File: src/rtl/axicb_id_order_ctrl.sv
// Per-ID AXI same-ID ordering and outstanding cap on a master address channel; zero-latency gating of valid/ready.
// Stalled requests see s_ready=0 until the owning slave retires them; optional stall timeout under AXICB_ORDER_TMO_EN.
module axicb_id_order_ctrl #(
  parameter int unsigned          AXI_ID_W    = 8,
  parameter int unsigned          SLV_NB      = 4,
  parameter int unsigned          NB_ID       = 4,
  parameter int unsigned          MAX_OSTD    = 4,
  parameter logic [AXI_ID_W-1:0]  MST_ID_MASK = '0,
  parameter int unsigned          TMO_W       = 16
) (
  input  logic                aclk,
  input  logic                srst,
  input  logic                s_valid,
  output logic                s_ready,
  input  logic [AXI_ID_W-1:0] s_id,
  input  logic [SLV_NB-1:0]   s_ix,
  output logic                m_valid,
  input  logic                m_ready,
  input  logic                c_done,
  input  logic [AXI_ID_W-1:0] c_id,
  output logic                busy,
  output logic                err_uflow,
  output logic                err_tmo
);

  localparam int unsigned      IDX_W   = $clog2(NB_ID);
  localparam int unsigned      CNT_W   = $clog2(MAX_OSTD + 1);
  localparam logic [CNT_W-1:0] CNT_MAX = CNT_W'(MAX_OSTD);

  logic [CNT_W-1:0]  cnt   [NB_ID];
  logic [SLV_NB-1:0] owner [NB_ID];

  logic [IDX_W-1:0] s_idx;
  logic [IDX_W-1:0] c_idx;
  logic             cnt_full;
  logic             owner_clash;
  logic             stall;
  logic             accept;
  logic             uflow_hit;
  logic [NB_ID-1:0] inc;
  logic [NB_ID-1:0] dec;
  logic [NB_ID-1:0] live;

  // Table index is the low bits of the ID once the master's own ID bits are removed.
  assign s_idx = IDX_W'(s_id ^ MST_ID_MASK);
  assign c_idx = IDX_W'(c_id ^ MST_ID_MASK);

  always_comb begin
    cnt_full    = (cnt[s_idx] == CNT_MAX);
    owner_clash = (cnt[s_idx] != '0) && (owner[s_idx] != s_ix);
    stall       = !srst && (cnt_full || owner_clash);
  end

  assign m_valid = s_valid && !stall;
  assign s_ready = m_ready && !stall;
  assign accept  = s_valid && s_ready;

  always_comb begin
    inc  = '0;
    dec  = '0;
    live = '0;
    for (int i = 0; i < NB_ID; i++) begin
      inc[i]  = accept && (s_idx == IDX_W'(i));
      dec[i]  = c_done && (c_idx == IDX_W'(i));
      live[i] = (cnt[i] != '0);
    end
    // A retire that coincides with an accept on the same ID cancels out and is not an underflow.
    uflow_hit = c_done && (cnt[c_idx] == '0) && !(accept && (s_idx == c_idx));
  end

  assign busy = |live;

  always_ff @(posedge aclk) begin
    if (srst) begin
      for (int i = 0; i < NB_ID; i++) begin
        cnt[i]   <= '0;
        owner[i] <= '0;
      end
      err_uflow <= 1'b0;
    end else begin
      for (int i = 0; i < NB_ID; i++) begin
        if (inc[i] && !dec[i]) begin
          cnt[i] <= cnt[i] + CNT_W'(1);
          if (cnt[i] == '0) begin
            owner[i] <= s_ix;
          end
        end else if (dec[i] && !inc[i] && (cnt[i] != '0)) begin
          cnt[i] <= cnt[i] - CNT_W'(1);
        end
      end
      if (uflow_hit) begin
        err_uflow <= 1'b1;
      end
    end
  end

`ifdef AXICB_ORDER_TMO_EN
  localparam logic [TMO_W-1:0] TMO_SAT = '1;

  logic [TMO_W-1:0] tmo_cnt;
  logic [TMO_W-1:0] tmo_inc;
  logic             tmo_err;

  assign tmo_inc = tmo_cnt + TMO_W'(1);

  // Counts consecutive stalled-and-valid cycles; saturates and flags once it reaches all-ones.
  always_ff @(posedge aclk) begin
    if (srst) begin
      tmo_cnt <= '0;
      tmo_err <= 1'b0;
    end else if (s_valid && stall) begin
      if (tmo_cnt != TMO_SAT) begin
        tmo_cnt <= tmo_inc;
        if (tmo_inc == TMO_SAT) begin
          tmo_err <= 1'b1;
        end
      end
    end else begin
      tmo_cnt <= '0;
    end
  end

  assign err_tmo = tmo_err;
`else
  // No timeout tracking in this build; TMO_W only sizes the counter when it exists.
  assign err_tmo = 1'b0 & (TMO_W != 0);
`endif

endmodule

File: config.mk
export PLATFORM = asap7
export DESIGN_NAME = axicb_id_order_ctrl
export DESIGN_NICKNAME = d
export VERILOG_FILES = /design/src/rtl/axicb_id_order_ctrl.sv
export SDC_FILE = /design/constraint.sdc
export NUM_CORES = 1
export LEC_CHECK = 0
export BUFFER_PORTS_ARGS = -buffer_cell BUFx2_ASAP7_75t_R
export CORE_ASPECT_RATIO = 1.1
export CORE_MARGIN = 2
export CORE_UTILIZATION = 35
export CORNER = BC
export CTS_CLUSTER_DIAMETER = 15
export DETAILED_ROUTE_END_ITERATION = 10
export GPL_TIMING_DRIVEN = 0
export PLACE_DENSITY_LB_ADDON = 0.08
export RECOVER_POWER = 100
export SLEW_MARGIN = 20
export SYNTH_ARGS = -nofsm -noshare
export SYNTH_HDL_FRONTEND = slang
export SYNTH_SLANG_ARGS = --single-unit
File: constraint.sdc
# times in ps, capacitances in fF
create_clock -name aclk -period 563 [get_ports aclk]
set_input_delay 0 -clock aclk [delete_from_list [all_inputs] [get_ports aclk]]
set_output_delay 0 -clock aclk [all_outputs]
set_load 2 [all_outputs]
* Yosys cells after proc, flatten, opt, wreduce, memory -nomap -nowiden
Memories as Yosys holds them, arrays and structs flattened.
Index checks and enable logic that the tools add are counted.
** Word-level totals
- Memories :: 2
- Bits of input ports :: 25
- Output and inout bits :: 5
- Memory bits (writable) :: 28
- Register bits after elaboration :: 1
- Logic and storage cells :: 143
** Memory list
- owner :: depth 4, bits a word 4, rd ports 1, clocked after Yosys merged registers in 0, wr ports 4, line 31 : logic [SLV_NB-1:0] owner [NB_ID];
- cnt :: depth 4, bits a word 3, rd ports 6, clocked after Yosys merged registers in 0, wr ports 4, line 30 : logic [CNT_W-1:0] cnt [NB_ID];
** Operators by class
- Mux-type cells :: 58
- Bitwise logic cells :: 12
- Add/subtract/negate cells :: 8
- Reduce and logical (&&, ||, !) cells :: 53
- Equal/unequal tests :: 9
** Operators by type and width (number)
- 1-bit two-way mux :: 46
- 1-bit logical AND :: 28
- 3-bit two-way mux :: 8
- 4-bit two-way mux :: 4
- 3-bit logical NOT :: 5
- 3-bit nonzero test :: 5
- 3-bit by 1-bit adder with 3-bit output, second input constant :: 4
- 1-bit OR :: 12
- 3-bit by 1-bit subtractor with 3-bit output, second input constant :: 4
- 1-bit logical NOT :: 11
- 2-bit == test, second input constant :: 4
- 2-bit by 1-bit == test with 1-bit output, second input constant :: 2
- 2-bit logical NOT :: 2
- 4-bit inequality test :: 1
- 4-bit OR reduction :: 1
- 3-bit == test, second input constant :: 1
- 2-bit == test :: 1
- 1-bit logical OR :: 1

* Longest topological paths before layout
Gate-level depths: netlist of run 1.
An unclocked memory read counts as a cell.
- Word-level depth :: 17
- Gate-level depth with buffers :: 12
- Gate-level depth less buffers :: 8

* Worst setup path after synthesis of run 1
OpenSTA, ideal clock, no wires.
- Kind :: reg-to-reg
- From :: mem cnt[0][0] in the netlist's numbering
- To :: mem owner[0][3]
- Buffers on the path :: 3
- Clock period less this slack :: 261.2 ps
- Data required time :: 547.9 ps
- Arrival time :: 246.2 ps
- Library setup time :: 15.1 ps
- Stages on the path, launching flop included :: 12
- Slack :: 301.8 ps
- Cells stage by stage :: DFFHQNx1 > BUFx2 > AND2x2 > AOI211x1 > OR4x1 > AO21x1 > OA31x2 > BUFx3 > OR5x1 > BUFx3 > OAI21x1 > OA21x2
** RTL lines (line)
- start, declared :: 30
- end, declared :: 31

==> results by group, run 1 <==
Logic synthesis
  • #FFs+latches synth: 29
  • Synth area leaders: DFFHQNx1, OAI21x1, OA211x2
  • Post-synth top cells: DFFHQNx1, INVx1, NAND2x1
  • Register area share after synthesis: 0.254
  • YS warnings: 1
  • Netlist cell types: 38
  • Syn Area/Cell: 0.121 µm²
  • Gate Count Post-Synth: 275
  • Top-count cell post-synth: DFFHQNx1
  • Yosys top cell area share: 0.254
  • Cell area after synthesis: 33.3 µm²
  • Area leader, netlist: DFFHQNx1
  • Syn nets: 300
  • Main synth FF type: DFFHQNx1
  • Async SR Flop Fraction: 0

Timing
  • Tightest Pin Transition: 67.3 ps
  • Final number of setup-violating endpoints: 0
  • Rel. slew slack: 0.790
  • FMAX: 3.46 GHz
  • Hold slack: 4.21 ps
  • PnR worst setup slack: 274 ps
  • Setup_tns: 0 ps
  • Tmin final: 289 ps
  • Slew Limit Fails: 0
  • Tcrit/Tclk final: 0.513
  • Worst Clk Skew: 3.38 ps
  • Hold Fails Final Rpt: 0
  • RSZ-0062 raised after global routing: false

Flow run
  • Max Cap Violations: 0

Setup path
  • CP startpoint kind: flip-flop
  • Setup crit end kind: flip-flop
  • R2R cell count: 11
  • WP data required: 592 ps
  • Slowest-stage cell, CP: DFFHQNx1
  • Reg-to-reg startpoint: cnt[3][0]$_DFFE_PP_
  • Crit-path cells: BUFx2, AND3x1, AOI211x1, OR4x1, AO21x1, OA31x2, BUFx2, OR5x1, BUFx2, OAI21x1, OA21x2
  • WS Path Type: reg2reg
  • R2R Setup Slk: 274 ps
  • Most used cell, CP: BUFx2
  • FF-to-FF End: owner[0][1]$_SDFFCE_PN0P_
  • CP arrival: 318 ps
  • CP max FO: 10
  • CP peak stage delay: 38 ps

Clocking
  • CTS Sinks: 29
  • TritonCTS buffer count: 5
  • Post CTS Setup Buffer Count: 0
  • Resize count post-CTS: 0
  • Clk buf depth: 2
  • H-Tree Level Count: 2
  • Worst skew pair latency: 38 ps
  • CTS tree: built
  • Root Driver: BUFx2
  • CTS clk-pin slew, worst paths: 22 ps

Detailed routing
  • M4 WL post-DR: 44 µm
  • M2 Wirelength: 318 µm
  • Post-route ant nets: 0
  • Drt pass-1 iters: 3
  • Vias per cell: 6.62
  • Via count: 2497
  • Routed len/inst: 1.95 µm
  • DRT iter0 DRCs: 102
  • WL M3: 359 µm
  • Detailed-route DRC error count: 0
  • Final wirelength: 737 µm

Layout
  • Register area: 8.46 µm²
  • Diodes inserted: 0
  • Post-Layout Cell Count: 377
  • Number of fill cells in the layout: 504
  • Multi-input gate area: 21.6 µm²
  • Final core occ: 0.404
  • Layout cell share with drive strength beyond 1: 0.373
  • Area Growth Syn to Fin: 12.0%
  • Final Net Count: 328

GRT
  • Global-route wire length before repair: 1.18 mm
  • Grt total ovfl: 0
  • Vias in the first global route: 2332
  • Largest net degree at the start of global routing: 11
  • GRT Overall Usage: 0.0487

Hold path
  • Hold Path Depth: 4
  • Hold endpoint: err_uflow$_SDFFE_PP0P_
  • Path category of the worst min-delay check: in2reg
  • Hold_sp: c_id[0]

Placed design
  • Post-DP HPWL: 552 µm
  • Placer Congestion: 0.546
  • Setup slack at placement: 284 ps
  • Count of input and output buffers: 13
  • Post-Place Cells: 362

Power and ir drop
  • Power density over cell area: 5420 nW/µm²
  • Leakage: 0.0235 µW
  • Peak VDD IR: 1.38 mV

Die
  • Die H: 14.2 µm
  • Die Width: 13.3 µm
  • Rows: 37
  • Die area: 189 µm²
  • Initial Util: 0.361
  • Num ports: 30
  • Core box area: 92.2 µm²

Status
  • Status: finished, final reports clean
[timing repair]
item | in CTS | in global routing
hold buffers | 8 | 0
endpoints found under the setup margin | 0 | 0
endpoints found under the hold margin | 16 | 0
[per-layer routing]
metal | vias up | track usage | share of wire
M3 | 80 | 0.0986 | 0.49
M6 | 0 | 0 | 0
M4 | 14 | 0.0141 | 0.060
M7 | - | 0 | 0
M1 | 1029 | - | -
M5 | 0 | 0.0120 | 0.020
M2 | 1374 | 0.110 | 0.43
[critical path: cells and delay by family (launching register included)]
family	cells	cell delay [ps]
DFF	1	38
AOI/OAI and AO/OA	5	75
and+or+nand+nor	3	89
buffers and inverters	3	72
[power breakdown]
group / internal [µW] / switching, µW
Combinational: 32.7 / 34.4
Sequential: 83.7 / 4.86
Clock: 18.5 / 27.9
Total: 135 / 67.2
[worst max-delay path by stage]
stage                                       start                        end
after global routing      cnt[0][0]$_SDFFCE_PN0P_  owner[0][1]$_SDFFCE_PN0P_
after global placement    cnt[0][0]$_SDFFCE_PN0P_  owner[0][0]$_SDFFCE_PN0P_
final                         cnt[3][0]$_DFFE_PP_  owner[0][1]$_SDFFCE_PN0P_
after CTS                 cnt[0][0]$_SDFFCE_PN0P_  owner[0][1]$_SDFFCE_PN0P_
after detailed placement  cnt[0][0]$_SDFFCE_PN0P_  owner[0][0]$_SDFFCE_PN0P_
after floorplan           cnt[0][0]$_SDFFCE_PN0P_  owner[0][3]$_SDFFCE_PN0P_
[layout make-up]
class,instances,share of cell area
repair buffers,21,0.0411
clock buffers,7,0.0149
flip-flops and latches,29,0.227
inverters,25,0.0297
tie cells,1,0.00117
multi-input cells,199,0.579
well taps,74,0.0579
plain buffers,21,0.0497
[layout by cell type (no fill, tap or decap), types with 4 or more instances in the layout]
cell / Yosys / layout
AND4x1: 4 / 4
AND3x1: 14 / 14
OAI21x1: 19 / 19
BUFx2: 13 / 44
OR3x1: 11 / 11
DFFHQNx1: 29 / 29
OA211x2: 18 / 18
AND2x2: 18 / 18
NAND2x1: 23 / 23
OR5x1: 4 / 4
INVx1: 24 / 24
AO21x1: 21 / 21
NOR2x1: 8 / 8
AOI211x1: 4 / 4
AOI21x1: 4 / 4
OR4x1: 6 / 6
NOR3x1: 9 / 9
OA21x2: 13 / 13
[logic make-up after synthesis]
group,count (synthesis),share of synthesized area
compound gates,91,0.321
xor+xnor,6,0.0293
buf+inv,46,0.0915
flops,29,0.254
other cells,1,0.00131
simple gates,102,0.303
[flip-flops by register name, indices dropped and copies added, names as in the netlist]
name       flops
cnt           12
owner         16
err_uflow      1
[per-stage QoR]
step	power, µW	area (µm²)
final	202	37.3
after CTS	205	37.5
after floorplan	147	33.3
after detailed placement	159	36.4
after global placement	159	36.4
after global routing	210	37.3
No activity file was read; power rests on OpenSTA's default activity.
==> run 2: changes to the inputs <==
==> constraint.sdc (replaced) <==
# times in ps, capacitances in fF
create_clock -name aclk -period 300 [get_ports aclk]
set_input_delay 0 -clock aclk [delete_from_list [all_inputs] [get_ports aclk]]
set_output_delay 0 -clock aclk [all_outputs]
set_load 2 [all_outputs]
==> results by group, run 2 (same netlist as run 1, synthesis figures left out) <==
Hold path
  • Path category of the worst min-delay check: in2reg
  • Hold_sp: c_id[0]
  • Hold Path Depth: 4
  • Hold endpoint: err_uflow$_SDFFE_PP0P_

Die
  • Num ports: 30
  • Rows: 37
  • Die H: 14.2 µm
  • Core box area: 92.2 µm²
  • Initial Util: 0.361
  • Die Width: 13.3 µm
  • Die area: 189 µm²

Clocking
  • Root Driver: BUFx2
  • CTS Sinks: 29
  • Clk buf depth: 2
  • Worst skew pair latency: 38 ps
  • TritonCTS buffer count: 5
  • CTS clk-pin slew, worst paths: 22 ps
  • H-Tree Level Count: 2
  • Post CTS Setup Buffer Count: 0
  • CTS tree: built

GRT
  • Grt total ovfl: 0
  • Global-route wire length before repair: 1.18 mm
  • Largest net degree at the start of global routing: 11
  • GRT Overall Usage: 0.0487
  • Vias in the first global route: 2332

Setup path
  • Slowest-stage cell, CP: DFFHQNx1
  • FF-to-FF End: owner[0][1]$_SDFFCE_PN0P_
  • Worst path depth: 11
  • CP arrival: 313 ps
  • WP data required: 329 ps
  • Setup crit end kind: flip-flop
  • Crit path buf inv count: 3
  • R2R cell count: 11
  • CP startpoint kind: flip-flop
  • Most used cell, CP: BUFx2
  • Reg-to-reg startpoint: cnt[3][0]$_DFFE_PP_
  • CP max FO: 10
  • WS Path Type: reg2reg
  • R2R Setup Slk: 16 ps
  • Cell family with most CP delay: simple AND/OR/NAND/NOR gates
  • CP peak stage delay: 38 ps
  • Crit-path cells: BUFx2, AND3x1, AOI211x1, OR4x1, AO21x1, OA31x2, BUFx2, OR5x1, BUFx3, OAI21x1, OA21x2

Detailed routing
  • DRT iter0 DRCs: 102
  • Drt pass-1 iters: 3
  • Via count: 2497
  • M4 WL post-DR: 44 µm
  • Vias per cell: 6.62
  • M2 Wirelength: 318 µm
  • Post-route ant nets: 0
  • DR top layer: M5
  • Final wirelength: 737 µm
  • Detailed-route DRC error count: 0
  • Routed len/inst: 1.95 µm
  • WL M3: 359 µm

Status
  • Status: finished, final reports clean

Power and ir drop
  • Peak VDD IR: 2.60 mV
  • Leakage: 0.0235 µW
  • Power density over cell area: 10200 nW/µm²

Timing
  • Hold slack: 4.21 ps
  • FMAX: 3.52 GHz
  • Hold Fails Final Rpt: 0
  • Worst Clk Skew: 3.38 ps
  • Slew Limit Fails: 0
  • Rel. slew slack: 0.790
  • Setup_tns: 0 ps
  • Tightest Pin Transition: 67.3 ps
  • Final number of setup-violating endpoints: 0
  • Tmin final: 284 ps
  • Tcrit/Tclk final: 0.946
  • RSZ-0062 raised after global routing: false

Layout
  • Most frequent cells in the layout: BUFx2, DFFHQNx1, INVx1, NAND2x1, AO21x1
  • Max reg flops: 16
  • Number of fill cells in the layout: 503
  • Final Net Count: 328
  • Commonest non-fill, non-tap cell in the layout: BUFx2
  • Largest reg by FF count: owner
  • Multi-input gate area: 21.6 µm²
  • Regs by FF count: owner: 16 flops, cnt: 12 flops, err_uflow: 1 flops
  • Register area: 8.46 µm²
  • Area Growth Syn to Fin: 12.0%
  • Diodes inserted: 0
  • Layout cell share with drive strength beyond 1: 0.373

Flow run
  • Max Cap Violations: 0

Placed design
  • Count of input and output buffers: 13
  • Post-DP HPWL: 552 µm
  • Placer Congestion: 0.546
-- run 2: cell count changes in the layout (fill, tap and decap cells not counted) --
cell	delta
BUFx3	+1
BUFx2	-1
-- run 2: worst max path at each step --
stage | startpoint | end | slack [ps]
after floorplan | cnt[0][0]$_SDFFCE_PN0P_ | owner[0][3]$_SDFFCE_PN0P_ | 39
after global placement | cnt[0][0]$_SDFFCE_PN0P_ | owner[0][0]$_SDFFCE_PN0P_ | 21
after detailed placement | cnt[0][0]$_SDFFCE_PN0P_ | owner[0][0]$_SDFFCE_PN0P_ | 21
after CTS | cnt[0][0]$_SDFFCE_PN0P_ | owner[0][1]$_SDFFCE_PN0P_ | 22
after global routing | cnt[0][0]$_SDFFCE_PN0P_ | owner[0][1]$_SDFFCE_PN0P_ | 7
final | cnt[3][0]$_DFFE_PP_ | owner[0][1]$_SDFFCE_PN0P_ | 16
-- run 2: metal layers --
layer | track usage | vias up
M7 | 0 | -
M6 | 0 | 0
M5 | 0.0120 | 0
M4 | 0.0141 | 14
M3 | 0.0986 | 80
M2 | 0.110 | 1374
M1 | - | 1029
-- run 2: power breakdown --
group / internal (µW) / switching [µW] / total [µW]
Clock: 34.7 / 52.4 / 87.1
Sequential: 157 / 9.12 / 166
Combinational: 61.3 / 64.5 / 126
Total: 253 / 126 / 379
-- run 2: repair_timing --
item,CTS,global route
setup endpoints to repair,0,0
hold buffers,8,0
hold endpoints to repair,16,0
gates resized for setup,0,0
-- run 2: metrics by stage --
step / area (µm²) / instances / total power, µW / setup slack [ps] / util
5_1_grt: 37.3 / 377 / 394 / 6.70 / 0.404
2_1_floorplan: 33.3 / 275 / 276 / 38.8 / -
3_3_place_gp: 36.4 / 362 / 298 / 21.0 / 0.395
3_5_place_dp: 36.4 / 362 / 298 / 20.6 / 0.395
6_report: 37.3 / 377 / 379 / 16.2 / 0.404
4_1_cts: 37.5 / 377 / 385 / 21.6 / 0.407
-- run 2: worst register-to-register path: stages (launching register included) --
cell and delay [ps]:
DFFHQNx1 38, BUFx2 23, AND3x1 27, AOI211x1 10, OR4x1 31, AO21x1 17
OA31x2 22, BUFx2 24, OR5x1 35, BUFx3 20, OAI21x1 11, OA21x2 17
-- run 2: final cells by class --
| class | count | area share |
|---|---|---|
| Multi-Input combinational cell | 199 | 0.579 |
| Clock buffer | 7 | 0.0149 |
| Inverter | 25 | 0.0297 |
| Buffer | 21 | 0.0500 |
| Tie cell | 1 | 0.00117 |
| Timing Repair Buffer | 21 | 0.0410 |
| Tap cell | 74 | 0.0579 |
| Sequential cell | 29 | 0.227 |
==> run 3: changes to the inputs <==
--- a/config.mk
+++ b/config.mk
@@ -6,6 +6,8 @@
 export NUM_CORES = 1
 export LEC_CHECK = 0
 export BUFFER_PORTS_ARGS = -buffer_cell BUFx2_ASAP7_75t_R
+export CELL_PAD_IN_SITES_DETAIL_PLACEMENT = 1
+export CELL_PAD_IN_SITES_GLOBAL_PLACEMENT = 1
 export CORE_ASPECT_RATIO = 1.1
 export CORE_MARGIN = 2
 export CORE_UTILIZATION = 35
==> results by group, run 3 (same netlist as run 1, synthesis figures left out) <==
Layout
  • Most frequent cells in the layout: BUFx2, DFFHQNx1, INVx1, NAND2x1, AO21x1
  • Commonest non-fill, non-tap cell in the layout: BUFx2
  • Diodes inserted: 0
  • Regs by FF count: owner: 16 flops, cnt: 12 flops, err_uflow: 1 flops
  • Largest reg by FF count: owner
  • Max reg flops: 16
  • Layout cell share with drive strength beyond 1: 0.372
  • Final core occ: 0.408
  • Post-route cell area: 37.7 µm²
  • Final Net Count: 328
  • Area Growth Syn to Fin: 13.1%

Timing
  • Tcrit/Tclk final: 0.941
  • RSZ-0062 raised after global routing: false
  • Tightest Pin Transition: 70.8 ps
  • Tmin final: 282 ps
  • FMAX: 3.54 GHz
  • Hold Fails Final Rpt: 0
  • Hold slack: 4.85 ps
  • Final number of setup-violating endpoints: 0
  • Rel. slew slack: 0.779
  • Slew Limit Fails: 0
  • Setup_tns: 0 ps
  • Worst Clk Skew: 3.61 ps

Setup path
  • WP data required: 329 ps
  • Setup crit end kind: flip-flop
  • CP max FO: 10
  • Crit-path cells: BUFx2, AND3x1, AOI211x1, OR4x1, AO21x1, OA31x2, BUFx2, OR5x1, BUFx3, OAI21x1, OA21x2
  • WS Path Type: reg2reg
  • Crit path buf inv count: 3
  • Slowest-stage cell, CP: DFFHQNx1
  • Most used cell, CP: BUFx2
  • CP peak stage delay: 38 ps
  • CP arrival: 312 ps
  • Cell family with most CP delay: simple AND/OR/NAND/NOR gates
  • CP startpoint kind: flip-flop

Die
  • Initial Util: 0.361
  • Num ports: 30
  • Die area: 189 µm²
  • Die Width: 13.3 µm
  • Rows: 37
  • Core box area: 92.2 µm²
  • Die H: 14.2 µm

Detailed routing
  • Via count: 2532
  • Final wirelength: 757 µm
  • Post-route ant nets: 0
  • Routed len/inst: 2.00 µm
  • Drt pass-1 iters: 3
  • DRT iter0 DRCs: 49
  • Detailed-route DRC error count: 0
  • Vias per cell: 6.70

Hold path
  • Path category of the worst min-delay check: in2reg

Clocking
  • Resize count post-CTS: 0
  • TritonCTS buffer count: 5
  • CTS Sinks: 29
  • H-Tree Level Count: 2
  • Root Driver: BUFx2
  • Worst skew pair latency: 38 ps
  • Post CTS Setup Buffer Count: 0
  • Clk buf depth: 2
  • CTS clk-pin slew, worst paths: 23 ps
  • CTS tree: built

Power and ir drop
  • P_int: 290 µW
  • Switching share of total power: 0.309
  • Comb pwr share: 0.301
  • Part of the power in registers: 0.397
  • Clk pwr share: 0.303
  • Peak VDD IR: 2.41 mV
  • Leakage: 0.0239 µW
  • Sw Pwr: 129 µW
  • Final Total Pwr: 420 µW
  • Power density over cell area: 11100 nW/µm²

GRT
  • GRT Overall Usage: 0.0499
  • Grt total ovfl: 0
  • Global-route wire length before repair: 1.23 mm
  • Largest net degree at the start of global routing: 11
  • Vias in the first global route: 2483

Flow run
  • Max Cap Violations: 0

Placed design
  • DP Area: 36.4 µm²
  • Placer Congestion: 0.518
  • Count of input and output buffers: 13
  • Post-DP HPWL: 573 µm

Status
  • Status: finished, final reports clean
==> run 3: cell types whose count changed in the layout (fill, tap and decap cells not counted), sizes merged <==
cell  change
BUF       +1
==> run 3: final cells by class <==
cell class | count | area [µm²]
Buffer | 21 | 1.91
Clock buffer | 8 | 0.904
Fill cell | 603 | 54.6
Inverter | 25 | 1.11
Multi-Input combinational cell | 199 | 21.6
Sequential cell | 29 | 8.46
Tap cell | 74 | 2.16
Tie cell | 1 | 0.0437
Timing Repair Buffer | 21 | 1.53
==> run 3: through the flow <==
stage          cells  worst slack, ps
6_report         378             17.7
5_1_grt          378             11.1
4_1_cts          378             24.4
3_5_place_dp     362             22.9
3_3_place_gp     362             23.4
2_1_floorplan    275             38.8
==> run 3: final timing paths <==
check	cells after the start	slack, ps	end	startpoint
setup / recovery	11	18	owner[0][0]$_SDFFCE_PN0P_	cnt[3][0]$_DFFE_PP_
hold / removal	4	5	err_uflow$_SDFFE_PP0P_	c_id[0]
hold reg to reg	2	47	owner[0][1]$_SDFFCE_PN0P_	owner[0][1]$_SDFFCE_PN0P_
setup reg to reg	11	18	owner[0][0]$_SDFFCE_PN0P_	cnt[3][0]$_DFFE_PP_
==> run 3: timing repair <==
item                       in CTS  in global routing
setup endpoints to repair       0                  0
hold endpoints to repair       16                  0
hold buffers                    8                  0
==> run 3: power groups by stage <==
stage	Clock, µW	Sequential, µW	Combinational (µW)
final	127	166	126
after global routing	132	167	133
after CTS	129	166	128
after detailed placement	0	173	125
after global placement	0	172	125
after floorplan	0	171	104
==> run 3: tightest hold or removal path, cell delays in order <==
cell and delay, ps:
BUFx2 16, AOI211x1 12, AO21x1 14, AND2x2 13
==> run 3: routing by layer <==
| metal | wire length (µm) | global-route usage | vias up | part of all wire |
|---|---|---|---|---|
| M6 | 0 | 0 | 0 | 0 |
| M4 | 40 | 0.0133 | 10 | 0.053 |
| M1 | - | - | 1030 | - |
| M3 | 378 | 0.107 | 68 | 0.50 |
| M2 | 327 | 0.109 | 1424 | 0.43 |
| M5 | 11 | 0.0107 | 0 | 0.015 |
| M7 | 0 | 0 | - | 0 |
